File: src/rtl/step_dir_gen.sv
// step_dir_gen: step/direction pulse generator for one CNC axis
module step_dir_gen #(
  parameter int PULSE_W   = 4,
  parameter int DIR_SETUP = 8
) (
  input  logic        clk,
  input  logic        aclr_n,
  input  logic        sclr,
  input  logic [2:1]  addr,
  input  logic [1:0]  be,
  input  logic [15:0] wrdata,
  input  logic        write,
  input  logic        start,
  input  logic        abort,
  output logic        step,
  output logic        dir,
  output logic        busy,
  output logic        done,
  output logic [31:0] remaining
);
  typedef enum logic [1:0] {IDLE, SETUP, HIGH, LOW} state_t;
  localparam logic [15:0] PW    = 16'(PULSE_W);
  localparam logic [15:0] DS    = 16'(DIR_SETUP);
  localparam logic [15:0] MIN_P = 16'(2 * PULSE_W);
  state_t      state;
  logic [31:0] steps;
  logic [15:0] period;
  logic        dir_cmd;
  logic [15:0] timer;
  logic        abort_pend;
  logic [15:0] low_len;
  logic        t_end;
  assign low_len = (period > MIN_P ? period : MIN_P) - PW;
  assign t_end   = timer == 16'd1;
  // config registers, byte-granular, frozen while a move is running
  always_ff @(posedge clk or negedge aclr_n) begin
    if (!aclr_n) begin
      steps   <= '0;
      period  <= '0;
      dir_cmd <= 1'b0;
    end else if (sclr) begin
      steps   <= '0;
      period  <= '0;
      dir_cmd <= 1'b0;
    end else if (write && !busy) begin
      case (addr)
        2'd0: begin
          if (be[0]) steps[7:0]  <= wrdata[7:0];
          if (be[1]) steps[15:8] <= wrdata[15:8];
        end
        2'd1: begin
          if (be[0]) steps[23:16] <= wrdata[7:0];
          if (be[1]) steps[31:24] <= wrdata[15:8];
        end
        2'd2: begin
          if (be[0]) period[7:0]  <= wrdata[7:0];
          if (be[1]) period[15:8] <= wrdata[15:8];
        end
        default: if (be[0]) dir_cmd <= wrdata[0];
      endcase
    end
  end
  // move sequencer: dir setup, then high/low phases per step; a started pulse always completes
  always_ff @(posedge clk or negedge aclr_n) begin
    if (!aclr_n) begin
      state      <= IDLE;
      step       <= 1'b0;
      dir        <= 1'b0;
      busy       <= 1'b0;
      done       <= 1'b0;
      remaining  <= '0;
      timer      <= '0;
      abort_pend <= 1'b0;
    end else if (sclr) begin
      state      <= IDLE;
      step       <= 1'b0;
      dir        <= 1'b0;
      busy       <= 1'b0;
      done       <= 1'b0;
      remaining  <= '0;
      timer      <= '0;
      abort_pend <= 1'b0;
    end else begin
      done <= 1'b0;
      case (state)
        IDLE: if (start && !abort) begin
          if (steps != '0) begin
            state      <= SETUP;
            busy       <= 1'b1;
            dir        <= dir_cmd;
            remaining  <= steps;
            timer      <= DS;
            abort_pend <= 1'b0;
          end else done <= 1'b1;
        end
        SETUP: if (abort) begin
          state <= IDLE;
          busy  <= 1'b0;
          done  <= 1'b1;
        end else if (t_end) begin
          state <= HIGH;
          step  <= 1'b1;
          timer <= PW;
        end else timer <= timer - 16'd1;
        HIGH: if (t_end) begin
          step      <= 1'b0;
          remaining <= remaining - 32'd1;
          if (abort || abort_pend) begin
            state <= IDLE;
            busy  <= 1'b0;
            done  <= 1'b1;
          end else begin
            state <= LOW;
            timer <= low_len;
          end
        end else begin
          timer      <= timer - 16'd1;
          abort_pend <= abort_pend | abort;
        end
        LOW: if (abort || (t_end && remaining == '0)) begin
          state <= IDLE;
          busy  <= 1'b0;
          done  <= 1'b1;
        end else if (t_end) begin
          state <= HIGH;
          step  <= 1'b1;
          timer <= PW;
        end else timer <= timer - 16'd1;
      endcase
    end
  end
endmodule

File: config.mk
export PLATFORM = asap7
export DESIGN_NAME = step_dir_gen
export DESIGN_NICKNAME = d
export VERILOG_FILES = /design/src/rtl/step_dir_gen.sv
export SDC_FILE = /design/constraint.sdc
export NUM_CORES = 1
export LEC_CHECK = 0
export ABC_AREA = 1
export BUFFER_PORTS_ARGS = -buffer_cell BUFx2_ASAP7_75t_R
export CAP_MARGIN = 25
export CORE_UTILIZATION = 45
export CORNER = BC
export DETAILED_ROUTE_END_ITERATION = 16
export GPL_TIMING_DRIVEN = 0
export PLACE_DENSITY = 0.65
export SLEW_MARGIN = 10
export SYNTH_ARGS = -nofsm -noshare
export SYNTH_HDL_FRONTEND = slang
export SYNTH_SLANG_ARGS = --single-unit
File: constraint.sdc
# times in ps, capacitances in fF
create_clock -name clk -period 690 [get_ports clk]
set_input_delay 34.5 -clock clk [delete_from_list [all_inputs] [get_ports clk]]
set_output_delay 34.5 -clock clk [all_outputs]
set_load 0.5 [all_outputs]
**Word-level counts from Yosys, hierarchy flattened**

Cells that the tools add are included.

- Register bits after elaboration: 104
- Logic and storage cells: 142

- $add $sub $neg: 3
- $lt $le $gt $ge: 1
- Eq/ne operators: 17
- Mux-type cells: 68
- Bitwise gates (word level): 1
- Reductions and logical operators: 37

Operator list:

| kind | count |
|---|---|
| two-way mux 16 bit | 14 |
| two-way mux 32 bit | 6 |
| one-hot mux 16 bit (4 select lines) | 1 |
| one-hot mux 32 bit (2 select lines) | 1 |
| logical NOT 32 bit | 1 |
| nonzero test 32 bit | 1 |
| subtractor 32 x 1 -> 32 bit, second input constant | 1 |
| two-way mux 1 bit | 31 |
| != test 3 bit, second input constant | 9 |
| AND reduction 3 bit | 9 |
| nonzero test 2 bit | 9 |
| equality test 16 x 1 -> 1 bit, second input constant | 1 |
| greater-than comparator 16 x 4 -> 1 bit, second input constant | 1 |
| two-way mux 2 bit | 8 |
| two-way mux 8 bit | 2 |
| subtractor 16 x 1 -> 16 bit, second input constant | 1 |
| subtractor 16 x 3 -> 16 bit, second input constant | 1 |
| AND reduction 4 bit | 3 |
| one-hot mux 1 bit (4 select lines) | 2 |
| one-hot mux 2 bit (4 select lines) | 1 |
| equality test 2 bit, second input constant | 3 |
| AND reduction 6 bit | 1 |
| AND reduction 5 bit | 1 |
| equality test 2 x 1 -> 1 bit, second input constant | 2 |
| 12 further kinds | 17 |

**Longest topological paths before layout**

Gate-level depths: netlist (run 1).

- Depth after elaboration: 7
- Depth in mapped cells: 12
- Gate-level depth less buffers: 11

**Worst setup path after synthesis (run 1)**

OpenSTA, ideal clock, no wires.

- Path type: register -> register
- Start point: reg timer[6]
- End point: reg remaining[10]
- Library setup time: 14.7 ps
- Data arrival time: 235.1 ps
- Required time: 675.3 ps
- Path slack: 440.2 ps
- Cell stages (with the launch flop): 11
- Clock period less this slack: 249.8 ps
- Path through: DFFASRHQNx1 > NAND2x2 > NOR2x2 > NAND2x1 > NOR2x2 > NOR2x2 > AOI21x1 > NAND2x2 > BUFx3 > BUFx3 > OA21x2

- Longest elaborated chain between the ends: 3

Ends and longest elaborated chain:

| element | RTL line | source |
|---|---|---|
| from (decl) | 29 | `logic [15:0] timer;` |
| from (signal assigned) | 104 | `end else timer <= timer - 16'd1;` |
| from (signal assigned) | 114 | `timer <= low_len;` |
| from (signal assigned) | 117 | `timer <= timer - 16'd1;` |
| equality test 16 x 1 -> 1 bit | 34 | `assign t_end = timer == 16'd1;` |
| != test 3 bit (no source line) | - |  |
| AND reduction 4 bit (no source line) | - |  |
| to (signal assigned) | 91 | `remaining <= steps;` |
| to (signal assigned) | 107 | `remaining <= remaining - 32'd1;` |
| to (decl) | 19 | `output logic [31:0] remaining` |

Every way passes these cells.
A chain may end at the register's enable or synchronous reset.

**Final worst setup path (run 1)**

- Start point: reg remaining[0]
- End point: reg timer[6]

- Longest elaborated chain between the ends: 5

Ends and longest elaborated chain:

| element | RTL line | source |
|---|---|---|
| logical NOT 32 bit | 120 | `LOW: if (abort \|\| (t_end && remaining == '0)) begin` |
| logical AND 1 bit | 120 |  |
| logical OR 1 bit | 120 |  |
| != test 3 bit (no source line) | - |  |
| AND reduction 5 bit (no source line) | - |  |
| to (signal assigned) | 114 |  |
| to (signal assigned) | 117 |  |
| to (signal assigned) | 128 | `end else timer <= timer - 16'd1;` |

Every way passes these cells.

==> results.md, run 1 <==
* Status: finished clean
* Crit-path cells: NAND2x2, NOR2x2, NAND2x2, NOR2x2, NAND2x2, OAI21x1, AOI21x1, NAND2x2, OAI22x1
* Critical path fanouts, max at 9
* RSZ-0062 raised after global routing: false
* Num Clock Sinks at between 100 and 150
* DR WL M4 at between 200 and 250 um
* Die area at 301.9 sq um
* Max-slew headroom at 0.7660
* CTS Buf Count at 9
* Required time of the worst setup path at about 730 ps
* Tcrit/Tclk final at 0.4243
* Final core occ at 0.5222
* Crit path max-delay cell type: DFFASRHQNx1
* Worst Setup Start Kind: flop
* Clock slew at reported path FFs at between 20 and 25 ps
* Post-Syn Area at ~110 sq um
* Layout area overhead at 13.83%
* Syn_area_per_cell at 0.1265 sq um
* Layout Nets at between 1k and 1.5k
* WP data arrival at approximately 330 ps
* Worst setup EP type: flop
* Max-slew violation count at 0
* Hold Crit Depth at 3
* Syn Inst Count at between 800 and 900
* Clock Tree Buf Depth at 2
* Number of nets with antenna violations after routing at 0
* H-tree depth at 3
* R2R Path Start: remaining[0]
* Most common cell in the synthesized netlist: INVx1
* Via count at between 7k and 8k
* M3 wire len at between 1000 and 1500 um
* Port bufs at 61
* Synth Register Bits at ~100
* Tmin final at 292.8 ps
* Worst-Margin Slew at 74.87 ps
* Clock Latency Late Sink at around 51 ps
* Register area share after synthesis at 0.3706
* Hold path startpoint: wrdata[6]
* VDD IR-drop max at around 1.6 mV
* Initial core utilization at 0.4588
* Crit Reg-Reg Endpoint: timer[6]
* Max Fclk at about 3400 MHz
* Number of cells on the worst reg-to-reg path at 9
* Crit-path max cell delay at about 60 ps
* Most frequent cells after synthesis: 133 x INVx1, 110 x NAND2x1, 104 x DFFASRHQNx1
* Share of layout cells above drive strength 1 at 0.2139
* Vias in the first global route at 7047
* WL/cell at between 2 and 2.5 um
* Placer Congestion at about 0.57
* Final setup viols at 0
* Clock root buffer: BUFx4
* Final Skew at between 4 and 5 ps
* Synth unique cells at 34
* FFs w/ async S/R, synth at 1.000
* Drt first pass iters at 4
* Crit path buffers/inverters at 0
* Die X at between 15 and 20 um
* CTS resizes at 0
* M2 wire length at roughly 990 um
* Power, Total at approximately 780 uW
* Top post-synthesis cells by area: DFFASRHQNx1 37%, NAND2x1 9.0%, NOR2x1 7.2%
* Max-cap violations at 0
* Synth top area share at 0.3706
* Pwr dens at around 6400 nW/um^2
* Diode count at 0
* First-pass GRT wire length at 3696 um
* CTS tree: built
* Final hold violation count at 0
* Crit Path Category: reg -> reg
* Synth area leader: DFFASRHQNx1
* DR vias/cell at a little under 7
* Worst Hold End: steps[22]
* Largest net degree at the start of global routing at 52
* Core Box Area at 231.9 sq um
* DR iter-0 viols at around 150
* # DRC at 0
* HPWL after DPL at between 1500 and 2000 um
* Yosys Warn Count at 1
* Delay-heaviest family, CP: simple AND/OR/NAND/NOR gates
* Leak at around 62 nW
* GRT overflow at 0
* Total setup buffers inserted after CTS at 0
* Total track usage at 0.09748
* Primary FF master, synth: DFFASRHQNx1
* Hold Crit Class: in -> reg
* Die Ht at ~17 um
* Most used cell, CP: NAND2x2
* Final WL at 2386 um
* Row count at 56
* IO Pins at a little over 60
* Total negative slack at 0 ps
* R2r setup slk at 397 ps
-- per-layer routing --
layer / up-vias / part of all wire / track usage
M1: 2963 / - / -
M2: 4344 / 0.41 / 0.2528
M3: 422 / 0.46 / 0.1838
M4: 59 / 0.093 / 0.01622
M5: 0 / 0.027 / 0.02591
M6: 0 / 0 / 0
M7: - / 0 / 0
-- cells in the final DEF (no fill, tap or decap), drive strengths merged, types with 5 or more instances in the layout --
cell | Yosys | layout
AO22 | 5 | 5
XOR2 | 23 | 23
OAI22 | 8 | 8
NAND2 | 117 | 117
OA21 | 23 | 23
TIEHI | 1 | 104
AND2 | 37 | 37
AND3 | 60 | 60
BUF | 23 | 101
NAND3 | 9 | 9
OAI21 | 45 | 45
AOI22 | 10 | 10
AO21 | 85 | 85
DFFASRHQN | 104 | 104
AOI21 | 42 | 42
NOR2 | 92 | 92
INV | 134 | 136
-- state kept, by name (all words and copies together) (netlist names) --
signal	flops
remaining	32
steps	32
period	16
timer	16
state	2
abort_pend	1
busy	1
dir	1
dir_cmd	1
done	1
step	1
-- where the power goes --
part	switching [mW]	total, mW	internal [mW]
clock	0.0768	0.131	0.0545
sequential	0.0424	0.252	0.210
combinational	0.224	0.397	0.173
-- how the worst max path moves through the flow --
stage	slack (ps)	cells past startpoint	from	endpoint
after floorplan	440	10	timer[6]	remaining[10]
after global routing	390	9	remaining[0]	timer[6]
after global placement	404	9	remaining[0]	timer[6]
after CTS	402	9	remaining[0]	timer[6]
final	397	9	remaining[0]	timer[6]
after detailed placement	405	9	remaining[0]	timer[6]
-- what timing repair did --
item                                    CTS  global route
hold endpoints to repair                 19             1
endpoints found under the setup margin    0             0
hold buffers                              2             1
-- through the flow --
step	cells	cell area, sq um	hold slack [ps]	worst slack [ps]
3_3_place_gp	1117	118.6	39.76	404.5
6_report	1136	121.1	8.958	397.2
5_1_grt	1136	121.1	6.460	389.7
3_5_place_dp	1119	119.3	37.75	405.1
2_1_floorplan	944	110.9	17.60	440.2
4_1_cts	1135	121.0	1.846	402.0
-- worst register-to-register path, stage by stage (launching register included) --
cell	delay [ps]
DFFASRHQNx1	59
NAND2x2	24
NOR2x2	16
NAND2x2	24
NOR2x2	32
NAND2x2	18
OAI21x1	16
AOI21x1	37
NAND2x2	32
OAI22x1	23
-- kinds of logic (layout without fill, tap and decap cells) --
logic type                count (synthesis)  in the layout  synth area share
AOI/OAI and AO/OA                       225            225            0.2288
xor gates and xnor gates                 25             25           0.03769
buffers and inverters                   157            237           0.07360
DFF                                     104            104            0.3706
other                                     1            104         0.0004112
and+or+nand+nor                         329            329            0.2889
-- cell type report --
| type | count | area, sq um |
|---|---|---|
| Tie cell | 104 | 4.549 |
| Clock buffer | 12 | 1.458 |
| Clock inverter | 2 | 0.1604 |
| Multi-Input combinational cell | 579 | 59.08 |
| Timing Repair Buffer | 66 | 5.322 |
| Fill cell | 1381 | 110.8 |
| Sequential cell | 104 | 39.42 |
| Buffer | 23 | 1.954 |
| Tap cell | 112 | 3.266 |
| Inverter | 134 | 5.876 |
(Power assumes the default switching activity.)
==> inputs of run 2 (changes only) <==
Clock period 690 ps to 288 ps, I/O delays scaled along.
==> results.md, run 2 (synthesized netlist as in run 1, its figures left out) <==
* Vias in the first global route at 7145
* Share of layout cells above drive strength 1 at 0.2432
* First-pass GRT wire length at about 3700 um
* Max-slew headroom at 0.7641
* Most frequent cells in the layout: 133 x INVx1, 109 x NAND2x1, 107 x BUFx2
* Tcrit/Tclk final at 0.9655
* Non-Filler Instances at approximately 1.2k
* Hold Crit Class: in -> reg
* Final Skew at roughly 4.4 ps
* Part of the power in the clock network at 0.166
* Commonest non-fill, non-tap cell in the layout: INVx1
* Row count at 56
* M2 wire length at roughly 1000 um
* Crit Path Category: reg -> reg
* Internal at 1.069 mW
* Total negative slack at 0 ps
* Switch Pwr at 829.8 uW
* Max Fclk at approximately 3600 MHz
* Drt first pass iters at 4
* Crit-path max cell delay at between 50 and 60 ps
* Combinational Power Share at 0.517
* Total track usage at 0.09830
* Die X at 17.37 um
* Via count at ~8.0k
* WL/cell at a little over 2 um
* M3 wire len at between 1000 and 1500 um
* WP data arrival at 317 ps
* Worst setup EP type: flop
* Diode count at 0
* DR WL M4 at between 200 and 250 um
* Final core occ at 0.5352
* IO Pins at 62
* Largest net degree at the start of global routing at 52
* Layout Nets at 1084
* Number of nets with antenna violations after routing at 0
* Layout area overhead at 16.67%
* CTS tree: built
* Tmin final at approximately 280 ps
* DR iter-0 viols at 155
* Die Ht at 17.37 um
* Clock slew at reported path FFs at between 20 and 25 ps
* Max-slew violation count at 0
* Largest regs: remaining: 32 flops, steps: 32 flops
* Worst Setup Start Kind: flop
* Leak at 65.04 nW
* Core Box Area at 231.9 sq um
* Crit path max-delay cell type: DFFASRHQNx1
* # DRC at 0
* Worst-Margin Slew at ~75 ps
* Placed insts at about 1.1k
* Crit-path cells: NAND2x2, NOR2x2, NAND2x1, NOR2x2, NOR2x2, AOI21x1, NAND2x2, BUFx3, BUFx6f, AOI21x1, AOI21x1
* Sequential Power Share at 0.317
* DR vias/cell at 6.795
* Required time of the worst setup path at 327 ps
* Clock root buffer: BUFx4
* Initial core utilization at 0.4588
* Placer Congestion at ~0.57
* Status: finished clean
* Num Clock Sinks at around 100
* CTS Buf Count at 9
* Final WL at around 2400 um
* Sw Share at 0.4371
* Final setup viols at 0
* Clock Tree Buf Depth at 2
* VDD IR-drop max at 3.908 mV
* Final hold violation count at 0
* Max-cap violations at 0
* Power, Total at between 1.5 and 2 mW
* H-tree depth at 3
* Die area at a little over 300 sq um
* Pwr dens at between 15000 and 20000 nW/um^2
* Clock Latency Late Sink at slightly above 50 ps
* Port bufs at 61
* GRT overflow at 0
* Critical path fanouts, max at 10
* HPWL after DPL at about 1900 um
[run 2: changes by cell type in the layout (fill, tap and decap cells not counted)]
cell,before,now
BUFx2,80,107
BUFx3,5,14
BUFx6f,3,4
NAND2x1,110,109
NAND2x2,7,8
NOR2x1,87,86
NOR2x2,5,6
[run 2: path summary, 6_finish.rpt]
path / slack, ps / cells after the start / end / startpoint
setup / recovery: 10 / 11 / remaining[29] / timer[6]
setup reg to reg: 10 / 11 / remaining[29] / timer[6]
hold / removal: 2 / 4 / steps[16] / wrdata[0]
max in group asynchronous: 229 / 6 / busy / aclr_n
hold reg to reg: 40 / 1 / step / step
min in group asynchronous: 3 / 5 / remaining[18] / aclr_n
[run 2: power groups by stage]
stage	Combinational [mW]	Sequential, mW	Clock (mW)
final	0.982	0.602	0.315
after global routing	1.03	0.609	0.334
after CTS	0.961	0.604	0.317
after detailed placement	0.950	0.617	0
after global placement	0.942	0.617	0
after floorplan	0.809	0.604	0
[run 2: layout make-up]
cell class	instances	area (sq um)
timing repair buffer	103	8.223
clock buffer	12	1.458
fill	1368	107.8
inverter	134	5.876
tie	104	4.549
sequential	104	39.42
clock inverter	2	0.1604
buffer	23	1.954
tap	112	3.266
multi-input combinational	579	59.19
[run 2: metrics by stage]
stage	setup WS [ps]	hold WS [ps]	cell area (sq um)
6_report	9.924	1.685	124.1
5_1_grt	-0.6019	0.004753	124.1
4_1_cts	0.008937	0.05727	122.9
3_5_place_dp	3.141	17.65	119.3
3_3_place_gp	2.483	39.76	118.6
2_1_floorplan	38.23	-2.504	110.9
[run 2: critical path: cells and delay by family (launching register included)]
family	cells	cell delay [ps]
buffers and inverters	2	44
flip-flops	1	56
AO/OA/AOI/OAI	3	43
AND/OR/NAND/NOR	6	108
[run 2: routing by layer]
layer  track usage  up-vias  share of wire
M4         0.01583       51          0.089
M7               0        -              0
M3          0.1877      443           0.47
M6               0        0              0
M1               -     3037              -
M5         0.02497        0          0.024
M2          0.2537     4440           0.41
[run 2: repair_timing]
item                       in CTS  in global routing
hold buffers                   28                  2
gates resized for setup         0                  2
setup endpoints to repair       0                 36
setup buffers                   0                 10
hold endpoints to repair       99                  2
==> inputs of run 3 (changes only) <==
Settings changed: ABC_AREA 1 to default, SKIP_LAST_GASP from default to 1.
==> results.md, run 3 <==
* Die Ht at ~16 um
* RSZ-0062 raised after global routing: false
* Compound-cell area share of the yosys netlist at 0.2722
* Simple-gate share of the synthesized area at 0.2127
* VDD IR-drop max at ~3.9 mV
* Most common cell in the synthesized netlist: DFFASRHQNx1
* Syn_area_per_cell at 0.1394 sq um
* Placer Congestion at 0.5934
* Placed insts at between 900 and 1k
* Final WL at 2337 um
* Clock root buffer: BUFx4
* Most frequent cells after synthesis: 104 x DFFASRHQNx1, 99 x AO21x1, 68 x INVx1
* M2 wire length at a little over 900 um
* Hold Crit Class: in -> async
* Initial core utilization at 0.4567
* CTS resizes at 0
* Synth unique cells at 39
* Pwr dens at roughly 13000 nW/um^2
* Leak at 54.14 nW
* Max-cap violations at 0
* Post-Syn Area at approximately 94 sq um
* Synth top area share at 0.4184
* R2r setup slk at roughly 14 ps
* Most frequent cells in the layout: 126 x BUFx2, 104 x DFFASRHQNx1, 104 x TIEHIx1
* Layout area overhead at 19.60%
* WP data arrival at about 310 ps
* Clock Tree Buf Depth at 2
* Yosys Warn Count at 1
* Final setup viols at 0
* Row count at 53
* Final Skew at approximately 5.6 ps
* Number of nets with antenna violations after routing at 0
* WL/cell at ~2.3 um
* Total track usage at 0.1056
* Final hold violation count at 0
* Worst Setup Start Kind: flop
* Max-slew headroom at 0.7669
* Drt first pass iters at 4
* CTS tree: built
* Top post-synthesis cells by area: DFFASRHQNx1 42%, AO21x1 9.2%, NOR2x1 5.5%
* Largest net degree at the start of global routing at 45
* Vias in the first global route at ~6.6k
* Primary FF master, synth: DFFASRHQNx1
* R2R Path Start: timer[5]
* Register area share after synthesis at 0.4184
* Via count at 7496
* Largest regs: remaining: 32 flops, steps: 32 flops
* # DRC at 0
* First-pass GRT wire length at around 3600 um
* Commonest non-fill, non-tap cell in the layout: BUFx2
* Max-slew violation count at 0
* Post-synthesis adder-cell area fraction at 0
* Syn Inst Count at between 600 and 700
* XOR/XNOR Fraction of Synth Area at 0.02383
* Critical path fanouts, max at 10
* Tmin final at about 270 ps
* Synth Register Bits at approximately 100
* DR iter-0 viols at roughly 190
* Share of layout cells above drive strength 1 at 0.2935
* Num Clock Sinks at roughly 100
* Worst setup path startpoint: timer[5]
* Crit Path Category: reg -> reg
* Worst setup EP type: flop
* Synth area leader: DFFASRHQNx1
* Worst slack at placement at -3.276 ps
* DR vias/cell at around 7.5
* Clock Latency Late Sink at 54 ps
* Clock slew at reported path FFs at about 28 ps
* FFs w/ async S/R, synth at 1.000
* H-tree depth at 3
* GRT overflow at 0
* Diode count at 0
* Max Fclk at between 3000 and 4000 MHz
* Non-Filler Instances at approximately 1k
* Required time of the worst setup path at 326 ps
* Status: finished clean
* Number of cells on the worst reg-to-reg path at 9
* Worst-Margin Slew at 74.59 ps
* M3 wire len at between 1000 and 1500 um
* IO Pins at between 60 and 70
* Core Box Area at approximately 210 sq um
* HPWL after DPL at 1757 um
* Die X at around 16 um
* Layout Nets at a little over 900
* Fillers at between 1k and 1.5k
* Port bufs at 60
* DR WL M4 at between 200 and 300 um
* Die area at 271.3 sq um
* Crit Reg-Reg Endpoint: remaining[2]
* Final setup margin at around 14 ps
* Tcrit/Tclk final at 0.9525
* Largest family of logic cells by synthesized area: compound AO/OA/AOI/OAI gates
* CTS Buf Count at 9
run 3: changes by cell type after synthesis, moves of 15 or more:
cell / delta
OAI21x1: -30
INVx1: -65
AO21x1: +23
XOR2x2: -23
AOI21x1: -21
NOR2x1: -28
AO32x1: +15
NAND2x1: -88
AND3x1: -29
AND4x1: +23
run 3: cells by family (layout without fill, tap and decap cells):
family / after synthesis / count (layout)
DFF: 104 / 104
other: 1 / 104
and+or+nand+nor: 213 / 213
AOI/OAI and AO/OA: 233 / 233
xor gates and xnor gates: 14 / 14
buffers and inverters: 111 / 228
run 3: worst max path at each step:
stage	to	slack, ps	depth (start not counted)
after floorplan	timer[13]	25	8
after global placement	timer[10]	-3	8
after detailed placement	timer[9]	-3	8
after CTS	timer[9]	16	9
after global routing	timer[9]	8	9
final	remaining[2]	14	9
run 3: area by class of cell:
type,instances,area [sq um],share of cell area
buffer,43,3.849,0.03415
clock buffer,10,1.152,0.01022
clock inverter,6,1.823,0.01617
inverter,68,2.974,0.02639
multi-input combinational,460,47.94,0.4254
sequential,104,39.42,0.3498
tap,106,3.091,0.02743
tie,104,4.549,0.04036
timing repair buffer,101,7.902,0.07012
run 3: per-stage QoR:
step	area [sq um]	TNS [ps]	hold slack (ps)	total power, mW	utilization
6_report	112.7	0	1.578	1.479	0.5463
3_3_place_gp	106.2	-8.696	33.64	1.115	0.5147
5_1_grt	112.7	0	0.2156	1.523	0.5463
2_1_floorplan	98.74	0	-2.504	1.013	-
4_1_cts	112.6	0	0.006051	1.475	0.5455
3_5_place_dp	106.9	-7.863	20.99	1.123	0.5179
run 3: timing repair:
item                                    in CTS  in global routing
endpoints found under the hold margin      101                  3
setup buffers                                2                  0
endpoints found under the setup margin       6                  0
hold buffers                                35                  2
run 3: report_power, final:
group          internal, mW  switching [mW]  total (mW)
sequential            0.443          0.0754       0.519
clock                 0.124           0.226       0.349
combinational         0.294           0.316       0.611
total                 0.861           0.617        1.48
run 3: per-layer routing:
| layer | track usage | vias up |
|---|---|---|
| M7 | 0 | - |
| M2 | 0.2713 | 4162 |
| M6 | 0 | 0 |
| M1 | - | 2713 |
| M4 | 0.02737 | 41 |
| M5 | 0.02060 | 2 |
| M3 | 0.1997 | 578 |
run 3: critical path, stage by stage, from the launching register on:
cell         delay (ps)
DFFASRHQNx1          59
AND4x1               28
AND5x1               38
AND2x2               27
OA21x2               20
OA21x2               16
BUFx3                19
BUFx4f               21
NAND2x1              16
OAI21x1              13
